**src/rtl/tl_cntr_timed.sv**
```systemverilog
// Timed two-road traffic-light controller: Moore FSM with per-state cycle timer,
// min/max green, yellow and all-red clearance. Define TL_PED_EN to add the pedestrian walk phase.
module tl_cntr_timed #(
   parameter int CNT_W      = 8,
   parameter int GREEN_MIN  = 4,
   parameter int GREEN_MAX  = 10,
   parameter int YELLOW_CYC = 2,
   parameter int ALLRED_CYC = 1,
   parameter int WALK_CYC   = 3
) (
   input  logic       clk,
   input  logic       reset,
   input  logic       Ta,
   input  logic       Tb,
`ifdef TL_PED_EN
   input  logic       ped_req,
   output logic       walk,
`endif
   output logic [1:0] La,
   output logic [1:0] Lb,
   output logic [2:0] state
);

   typedef enum logic [2:0] {
      A_GRN  = 3'd0,
      A_YEL  = 3'd1,
      AB_RED = 3'd2,
      B_GRN  = 3'd3,
      B_YEL  = 3'd4,
      BA_RED = 3'd5,
      PED    = 3'd6
   } state_t;

   localparam logic [1:0] GREEN  = 2'b00;
   localparam logic [1:0] YELLOW = 2'b01;
   localparam logic [1:0] RED    = 2'b10;

   // Thresholds are "cycles already completed", hence the -1.
   localparam logic [CNT_W-1:0] GMIN_T = CNT_W'(GREEN_MIN - 1);
   localparam logic [CNT_W-1:0] GMAX_T = CNT_W'(GREEN_MAX - 1);
   localparam logic [CNT_W-1:0] YEL_T  = CNT_W'(YELLOW_CYC - 1);
   localparam logic [CNT_W-1:0] AR_T   = CNT_W'(ALLRED_CYC - 1);
   localparam logic [CNT_W-1:0] WALK_T = CNT_W'(WALK_CYC - 1);

   if (GREEN_MIN < 1 || GREEN_MAX <= GREEN_MIN || YELLOW_CYC < 1 || ALLRED_CYC < 1 ||
       WALK_CYC < 1 || GREEN_MAX > (2**CNT_W - 1) || YELLOW_CYC > (2**CNT_W - 1) ||
       ALLRED_CYC > (2**CNT_W - 1) || WALK_CYC > (2**CNT_W - 1)) begin : g_param_check
      $error("tl_cntr_timed: duration parameters out of range");
   end

   state_t           cur_state;
   state_t           nxt_state;
   logic [CNT_W-1:0] timer;
   logic             ped_pend;

   always_comb begin
      nxt_state = cur_state;
      case (cur_state)
         A_GRN: begin
            if ((timer >= GMIN_T && !Ta) || (timer >= GMAX_T && Tb))
               nxt_state = A_YEL;
         end
         A_YEL: begin
            if (timer == YEL_T)
               nxt_state = AB_RED;
         end
         AB_RED: begin
            if (timer == AR_T)
               nxt_state = B_GRN;
         end
         B_GRN: begin
            if ((timer >= GMIN_T && !Tb) || (timer >= GMAX_T && Ta))
               nxt_state = B_YEL;
         end
         B_YEL: begin
            if (timer == YEL_T)
               nxt_state = BA_RED;
         end
         BA_RED: begin
            if (timer == AR_T)
               nxt_state = ped_pend ? PED : A_GRN;
         end
`ifdef TL_PED_EN
         PED: begin
            if (timer == WALK_T)
               nxt_state = A_GRN;
         end
`endif
         // Unused encodings fall back to A_GRN; the state change also clears the timer.
         default: nxt_state = A_GRN;
      endcase
   end

   always_ff @(posedge clk) begin
      if (reset) begin
         cur_state <= A_GRN;
         timer     <= '0;
      end else begin
         cur_state <= nxt_state;
         if (nxt_state != cur_state)
            timer <= '0;
         else if (timer != {CNT_W{1'b1}})
            timer <= timer + 1'b1;
      end
   end

`ifdef TL_PED_EN
   // A request sampled on the very edge that enters PED is kept for the next walk.
   always_ff @(posedge clk) begin
      if (reset)
         ped_pend <= 1'b0;
      else if (nxt_state == PED && cur_state != PED)
         ped_pend <= ped_req;
      else if (ped_req)
         ped_pend <= 1'b1;
   end
`else
   assign ped_pend = 1'b0;
`endif

   always_comb begin
      La = RED;
      Lb = RED;
      case (cur_state)
         A_GRN:   La = GREEN;
         A_YEL:   La = YELLOW;
         B_GRN:   Lb = GREEN;
         B_YEL:   Lb = YELLOW;
         default: ;
      endcase
   end

`ifdef TL_PED_EN
   assign walk = (cur_state == PED);
`endif

   assign state = cur_state;

endmodule

```
**config.mk**
```make
export PLATFORM = ihp-sg13g2
export DESIGN_NAME = tl_cntr_timed
export DESIGN_NICKNAME = d
export VERILOG_FILES = /design/src/rtl/tl_cntr_timed.sv
export SDC_FILE = /design/constraint.sdc
export NUM_CORES = 1
export LEC_CHECK = 0
export BUFFER_PORTS_ARGS = -buffer_cell sg13g2_buf_1
export CELL_PAD_IN_SITES_DETAIL_PLACEMENT = 1
export CELL_PAD_IN_SITES_GLOBAL_PLACEMENT = 1
export CORE_AREA = 20 20 83 86
export DETAILED_ROUTE_END_ITERATION = 10
export DIE_AREA = 0 0 103 106
export HOLD_SLACK_MARGIN = 0.15
export PLACE_DENSITY = 0.77
export SETUP_SLACK_MARGIN = 0.2
export SYNTH_ARGS = -nofsm -noshare
export SYNTH_HDL_FRONTEND = slang
export SYNTH_SLANG_ARGS = --single-unit
```
**constraint.sdc**
```tcl
create_clock -name clk -period 1.6 [get_ports clk]
set_input_delay 0.08 -clock clk [delete_from_list [all_inputs] [get_ports clk]]
set_output_delay 0.08 -clock clk [all_outputs]
set_load 0.02 [all_outputs]
```
==> flow_metrics.tcl, run 1 <==
set metrics [dict create \
    status "completed" \
    crit_chain "or4_2, nor4_2, buf_1, o21ai_1, nand4_1, buf_2, buf_1, a21oi_2" \
    fin_nets 149 \
    rrSetupSlack_ns 0.23 \
    core-area_mm2 0.00377 \
    gr-total-overflow 0 \
    drv_slew 0 \
    timing.rr.end "timer[5]" \
    cp_slowest_stage_delay_ns 0.27 \
    clkSinkCount 11 \
    die_h_um 106 \
    rsz0062_at_grt "true" \
    wl_per_cell_um 20.7 \
    route.metal3.wl_um 1170 \
    skew_ns 0.00130 \
    routed_wl_um 2980 \
    synth_most_common_cell "dfrbpq_1" \
    synth_commonest_cells "dfrbpq_1 (11), and2_1 (10), inv_1 (9)" \
    h-tree-depth 1 \
    yosys.area.top_type "dfrbpq_1" \
    grt_pass1_vias 771 \
    viasPerCell 5.90 \
    yosysUniqueCellTypes 25 \
    setup_tns_ns 0 \
    dp_hpwl_um 2260 \
    drive_gt1_frac 0.0903 \
    cp_max_fo 7 \
    synthTopCellsByArea "dfrbpq_1 (39%), a221oi_1 (7.3%), and2_1 (6.5%), a21oi_1 (5.2%), nor3_1 (5.2%)" \
    ys_seq_area_frac 0.388 \
    fillCellCount 298 \
    via_count 850 \
    tritoncts "built" \
    synthToLayoutAreaGrowth_pct 25.5 \
    syn-instance-count 100 \
    endpoint_kind "flip-flop" \
    min_path_type "primary input to flip-flop" \
    die_w_um 103 \
    vdd_ir_drop_max_mv 1.88 \
    fmax_ghz 0.729 \
    leakagePower_nw 115 \
    cts.clk_slew.worst_paths_ns 0.07 \
    crit_slowest_cell "or4_2" \
    clock_latency_ns 0.16 \
    die_area_mm2 0.0109 \
    rr_startpoint "timer[5]" \
    tap_cells 0 \
    whs_path_depth 5 \
    ioPinCount 11 \
    grt_usage 0.0387 \
    syn_avg_cell_area_um2 13.9 \
    ys.flop_type "dfrbpq_1" \
    cts_buffer_depth 2 \
    routabilityCongestion 0.469 \
    syn-cell-area_mm2 0.00139 \
    diodes 0 \
    r2r_cells 8 \
    path_class "flip-flop to flip-flop" \
    finalHoldViolations 0 \
    slew_headroom 0.888 \
    min_period_ns 1.37 \
    critPathLaunchType "flip-flop" \
    crit_path_frequent_cell "buf_1" \
    whs_ns 0.283 \
    drtAntennaViolNets 0 \
    synth_top_area_share 0.388 \
    io_buffers 10 \
    ys_seq_elements 11 \
    ys_warn_count 1 \
    antenna_found_initial 0 \
    cp.arrival_ns 1.43 \
    finalSetupViolCount 0 \
    cp.required_ns 1.66 \
    grt_max_degree 9 \
    routed-wl-metal4_um 76 \
    drt_iter0_drc 71 \
    grt_first_pass_wirelength_um 4670 \
    route.detailed.drc 0 \
    numCtsBuffers 3 \
    holdCritStartpoint "Tb" \
    wl_metal2_um 1730 \
    dr.pass1.iters 4 \
    fin_crit_sh 0.857 \
    std_cell_rows 16 \
    cts-root-buf "buf_2" \
    initial_core_util 0.368 \
    maxCapViolations 0 \
    drv_fanout 0 \
    min_to "state[0]" \
    powerDensity_mw_per_mm2 416 \
    worstMarginPinSlew_ns 0.282 \
]
## registers in the layout, summed over array words and instances (netlist names)
register / flops
timer: 8
state: 3
## kinds of logic after synthesis
kind of cell / after synthesis / synth area share
and+or+nand+nor: 49 / 0.341
DFF: 11 / 0.388
buffers and inverters: 13 / 0.0561
other: 1 / 0.00522
AOI/OAI and AO/OA: 25 / 0.197
muxes: 1 / 0.0131
## cells in the final DEF, fill, tap and decap left out, types with 2 or more instances in the layout
| master | n |
|---|---|
| tiehi | 11 |
| nor2_1 | 8 |
| nor4_2 | 2 |
| nand3_1 | 4 |
| nor3_1 | 8 |
| nand4_1 | 3 |
| and2_1 | 10 |
| a22oi_1 | 3 |
| o21ai_1 | 6 |
| dfrbpq_2 | 3 |
| nand2_1 | 5 |
| buf_2 | 5 |
| a21oi_1 | 7 |
| or2_1 | 2 |
| inv_1 | 10 |
| buf_1 | 30 |
| a221oi_1 | 7 |
| dfrbpq_1 | 8 |
## what timing repair did
action                                 4_1_cts  5_1_grt
pin swaps                                    1        8
endpoints found under the hold margin        3        0
setup buffers                                1       13
resized for setup                            1        5
setup endpoints to repair                    1        8
hold buffers                                 1        0
## worst max path at each step
stage / from / to / slack, ns / cells after the start
after floorplan: timer[4] / timer[4] / 0.35 / 5
after global placement: timer[4] / timer[4] / 0.28 / 6
after detailed placement: timer[4] / timer[4] / 0.19 / 6
after CTS: timer[4] / timer[4] / 0.20 / 5
after global routing: timer[5] / timer[5] / 0.15 / 8
final: timer[5] / timer[5] / 0.23 / 8
## metal layers
| layer | global-route usage | part of all wire | vias up |
|---|---|---|---|
| Metal3 | 0.0510 | 0.39 | 13 |
| Metal1 | - | - | 447 |
| Metal5 | 0 | 0 | - |
| Metal4 | 0 | 0.026 | 0 |
| Metal2 | 0.114 | 0.58 | 390 |
## per-stage QoR
stage	area (um^2)	total power [mW]	std cells	worst slack (ns)	utilization
after CTS	1630	0.696	131	0.204	0.432
after floorplan	1460	0.540	110	0.349	-
after detailed placement	1570	0.594	125	0.187	0.416
after global placement	1570	0.588	125	0.285	0.416
final	1740	0.725	144	0.229	0.462
after global routing	1740	0.763	144	0.146	0.462
## power by group
part | switching [mW] | internal (mW)
sequential | 0.0200 | 0.401
combinational | 0.116 | 0.0894
clock | 0.0595 | 0.0394
## worst max-delay path: cells and delay by family, from the launching register on
kind            cells  cell delay (ns)
simple gates        3             0.57
compound gates      2             0.12
flops               1             0.22
buf+inv             3             0.34
## final cells by class
type	instances	area, um^2	share of cell area
Tie cell	11	79.8	0.0458
Sequential cell	11	544	0.312
Clock buffer	3	27.2	0.0156
Multi-Input combinational cell	75	771	0.442
Timing Repair Buffer	34	267	0.153
Clock inverter	1	5.44	0.00312
Inverter	9	49.0	0.0281
No activity file was read; power rests on OpenSTA's default activity.
==> run 2, diff against run 1 <==
Clock period 1.6 ns to 1.56 ns, I/O delays scaled along.
==> run 2 against run 1 <==
Power increased by 1.3%. Hold slack better by 0.0044 ns. Global-route usage increased by 0.35 points. Core utilization is essentially flat.
==> flow_metrics.tcl, run 2 (synthesized netlist as in run 1, its figures left out) <==
set metrics [dict create \
    endpoint_kind "flip-flop" \
    diodes 0 \
    critPathLaunchType "flip-flop" \
    regMostFlops "timer" \
    cts.clk_slew.worst_paths_ns 0.07 \
    multi_input_area_um2 773 \
    drt_iter0_drc 52 \
    h-tree-depth 1 \
    die_w_um 103 \
    layout.cells.non_filler 143 \
    std_cell_rows 16 \
    drtAntennaViolNets 0 \
    via_count 881 \
    rsz0062_at_grt "true" \
    cts-root-buf "buf_2" \
    core-area_mm2 0.00377 \
    finalSetupViolCount 0 \
    routabilityCongestion 0.478 \
    pre_cts_slack_ns 0.133 \
    vdd_ir_drop_max_mv 3.74 \
    cp_max_fo 7 \
    die_area_mm2 0.0109 \
    grt_usage 0.0422 \
    initial_core_util 0.368 \
    fin_crit_sh 0.852 \
    grt_max_degree 9 \
    numCtsBuffers 3 \
    fmax_ghz 0.753 \
    tritoncts "built" \
    p_sw_frac 0.275 \
    drv_fanout 0 \
    tap_cells 0 \
    antenna_found_initial 0 \
    min_period_ns 1.33 \
    cts_buffer_depth 2 \
    setup_tns_ns 0 \
    power_frac_clock 0.141 \
    crit_path_frequent_cell "nand4_1" \
    p_comb_frac 0.264 \
    min_path_type "primary input to flip-flop" \
    fin_nets 148 \
    largest_reg_flops 8 \
    skew_ns 0.00185 \
    path_class "flip-flop to flip-flop" \
    route.detailed.drc 0 \
    timing.final.ws_setup_ns 0.232 \
    synthToLayoutAreaGrowth_pct 25.3 \
    critPathTopFamily "simple AND/OR/NAND/NOR gates" \
    final_common_cell "buf_1" \
    viasPerCell 6.16 \
    slew_headroom 0.915 \
    maxCapViolations 0 \
    cp.arrival_ns 1.35 \
    die_h_um 106 \
    grt_first_pass_wirelength_um 5100 \
    ioPinCount 11 \
    cp_slowest_stage_delay_ns 0.22 \
    clock_latency_ns 0.17 \
    clkSinkCount 11 \
    critical_path_buf_inv_count 2 \
    crit_slowest_cell "dfrbpq_2" \
    powerDensity_mw_per_mm2 422 \
    leakagePower_nw 115 \
    drv_slew 0 \
    sequentialPowerShare 0.595 \
    cp.required_ns 1.58 \
    gr-total-overflow 0 \
    dpl.cell_count 123 \
    worstMarginPinSlew_ns 0.214 \
    regArea_um2 546 \
    wl_per_cell_um 23.6 \
    finalHoldViolations 0 \
    drive_gt1_frac 0.105 \
    dp_hpwl_um 2430 \
    crit_chain "nor4_2, nand4_1, buf_1, a22oi_1, nand4_1, buf_2, a221oi_1" \
    p_sw_mw 0.202 \
    dr.pass1.iters 4 \
    status "completed" \
    final_cell_mix "buf_1 (28), tiehi (11), inv_1 (10), and2_1 (10)" \
    power.internal_mw 0.532 \
    fillCellCount 295 \
    io_buffers 10 \
    grt_pass1_vias 833 \
    routed_wl_um 3380 \
]
run 2: cell types whose count changed in the layout (fill, tap and decap cells not counted), sizes merged:
cell / change
buf: -1
run 2: path summary, 6_finish.rpt:
kind              startpoint  endpoint  slack, ns  depth (start not counted)
hold reg to reg     timer[7]  timer[7]       0.34                          2
setup / recovery    timer[6]  timer[6]       0.23                          7
hold / removal            Tb  state[0]       0.29                          5
setup reg to reg    timer[6]  timer[6]       0.23                          7
run 2: cell type report:
class,count,area share
inverter,9,0.0281
timing repair buffer,33,0.150
sequential,11,0.314
multi-input combinational,75,0.444
clock buffer,3,0.0156
tie,11,0.0458
clock inverter,1,0.00313
run 2: per-layer routing:
layer   wire length (um)  global-route usage  share of wire
Metal5                 0                   0              0
Metal4                97                   0          0.029
Metal3              1330              0.0556           0.39
Metal2              1950               0.124           0.58
run 2: worst min-delay path, stage by stage:
cell	delay, ns
buf_1	0.06
and2_1	0.08
and2_1	0.08
a221oi_1	0.06
a21oi_1	0.06
run 2: power groups by stage:
stage               Sequential (mW)  Combinational, mW  Clock (mW)
finish                        0.437              0.194       0.104
global route                  0.439              0.213       0.116
CTS                           0.434              0.176       0.108
detailed placement            0.441              0.167           0
global placement              0.440              0.161           0
floorplan                     0.436              0.118           0
run 2: what timing repair did:
item | CTS | global route
hold buffers | 1 | 0
hold endpoints to repair | 3 | 0
gates resized for setup | 1 | 6
pin swaps | 2 | 9
endpoints found under the setup margin | 5 | 10
setup buffers | 3 | 12
run 2: stage by stage:
stage	hold slack [ns]	total power [mW]	instance area [um^2]	utilization
finish	0.287	0.734	1740	0.462
global placement	0.273	0.600	1560	0.413
CTS	0.280	0.718	1640	0.434
detailed placement	0.274	0.608	1560	0.413
floorplan	0.131	0.554	1460	-
global route	0.293	0.768	1740	0.462
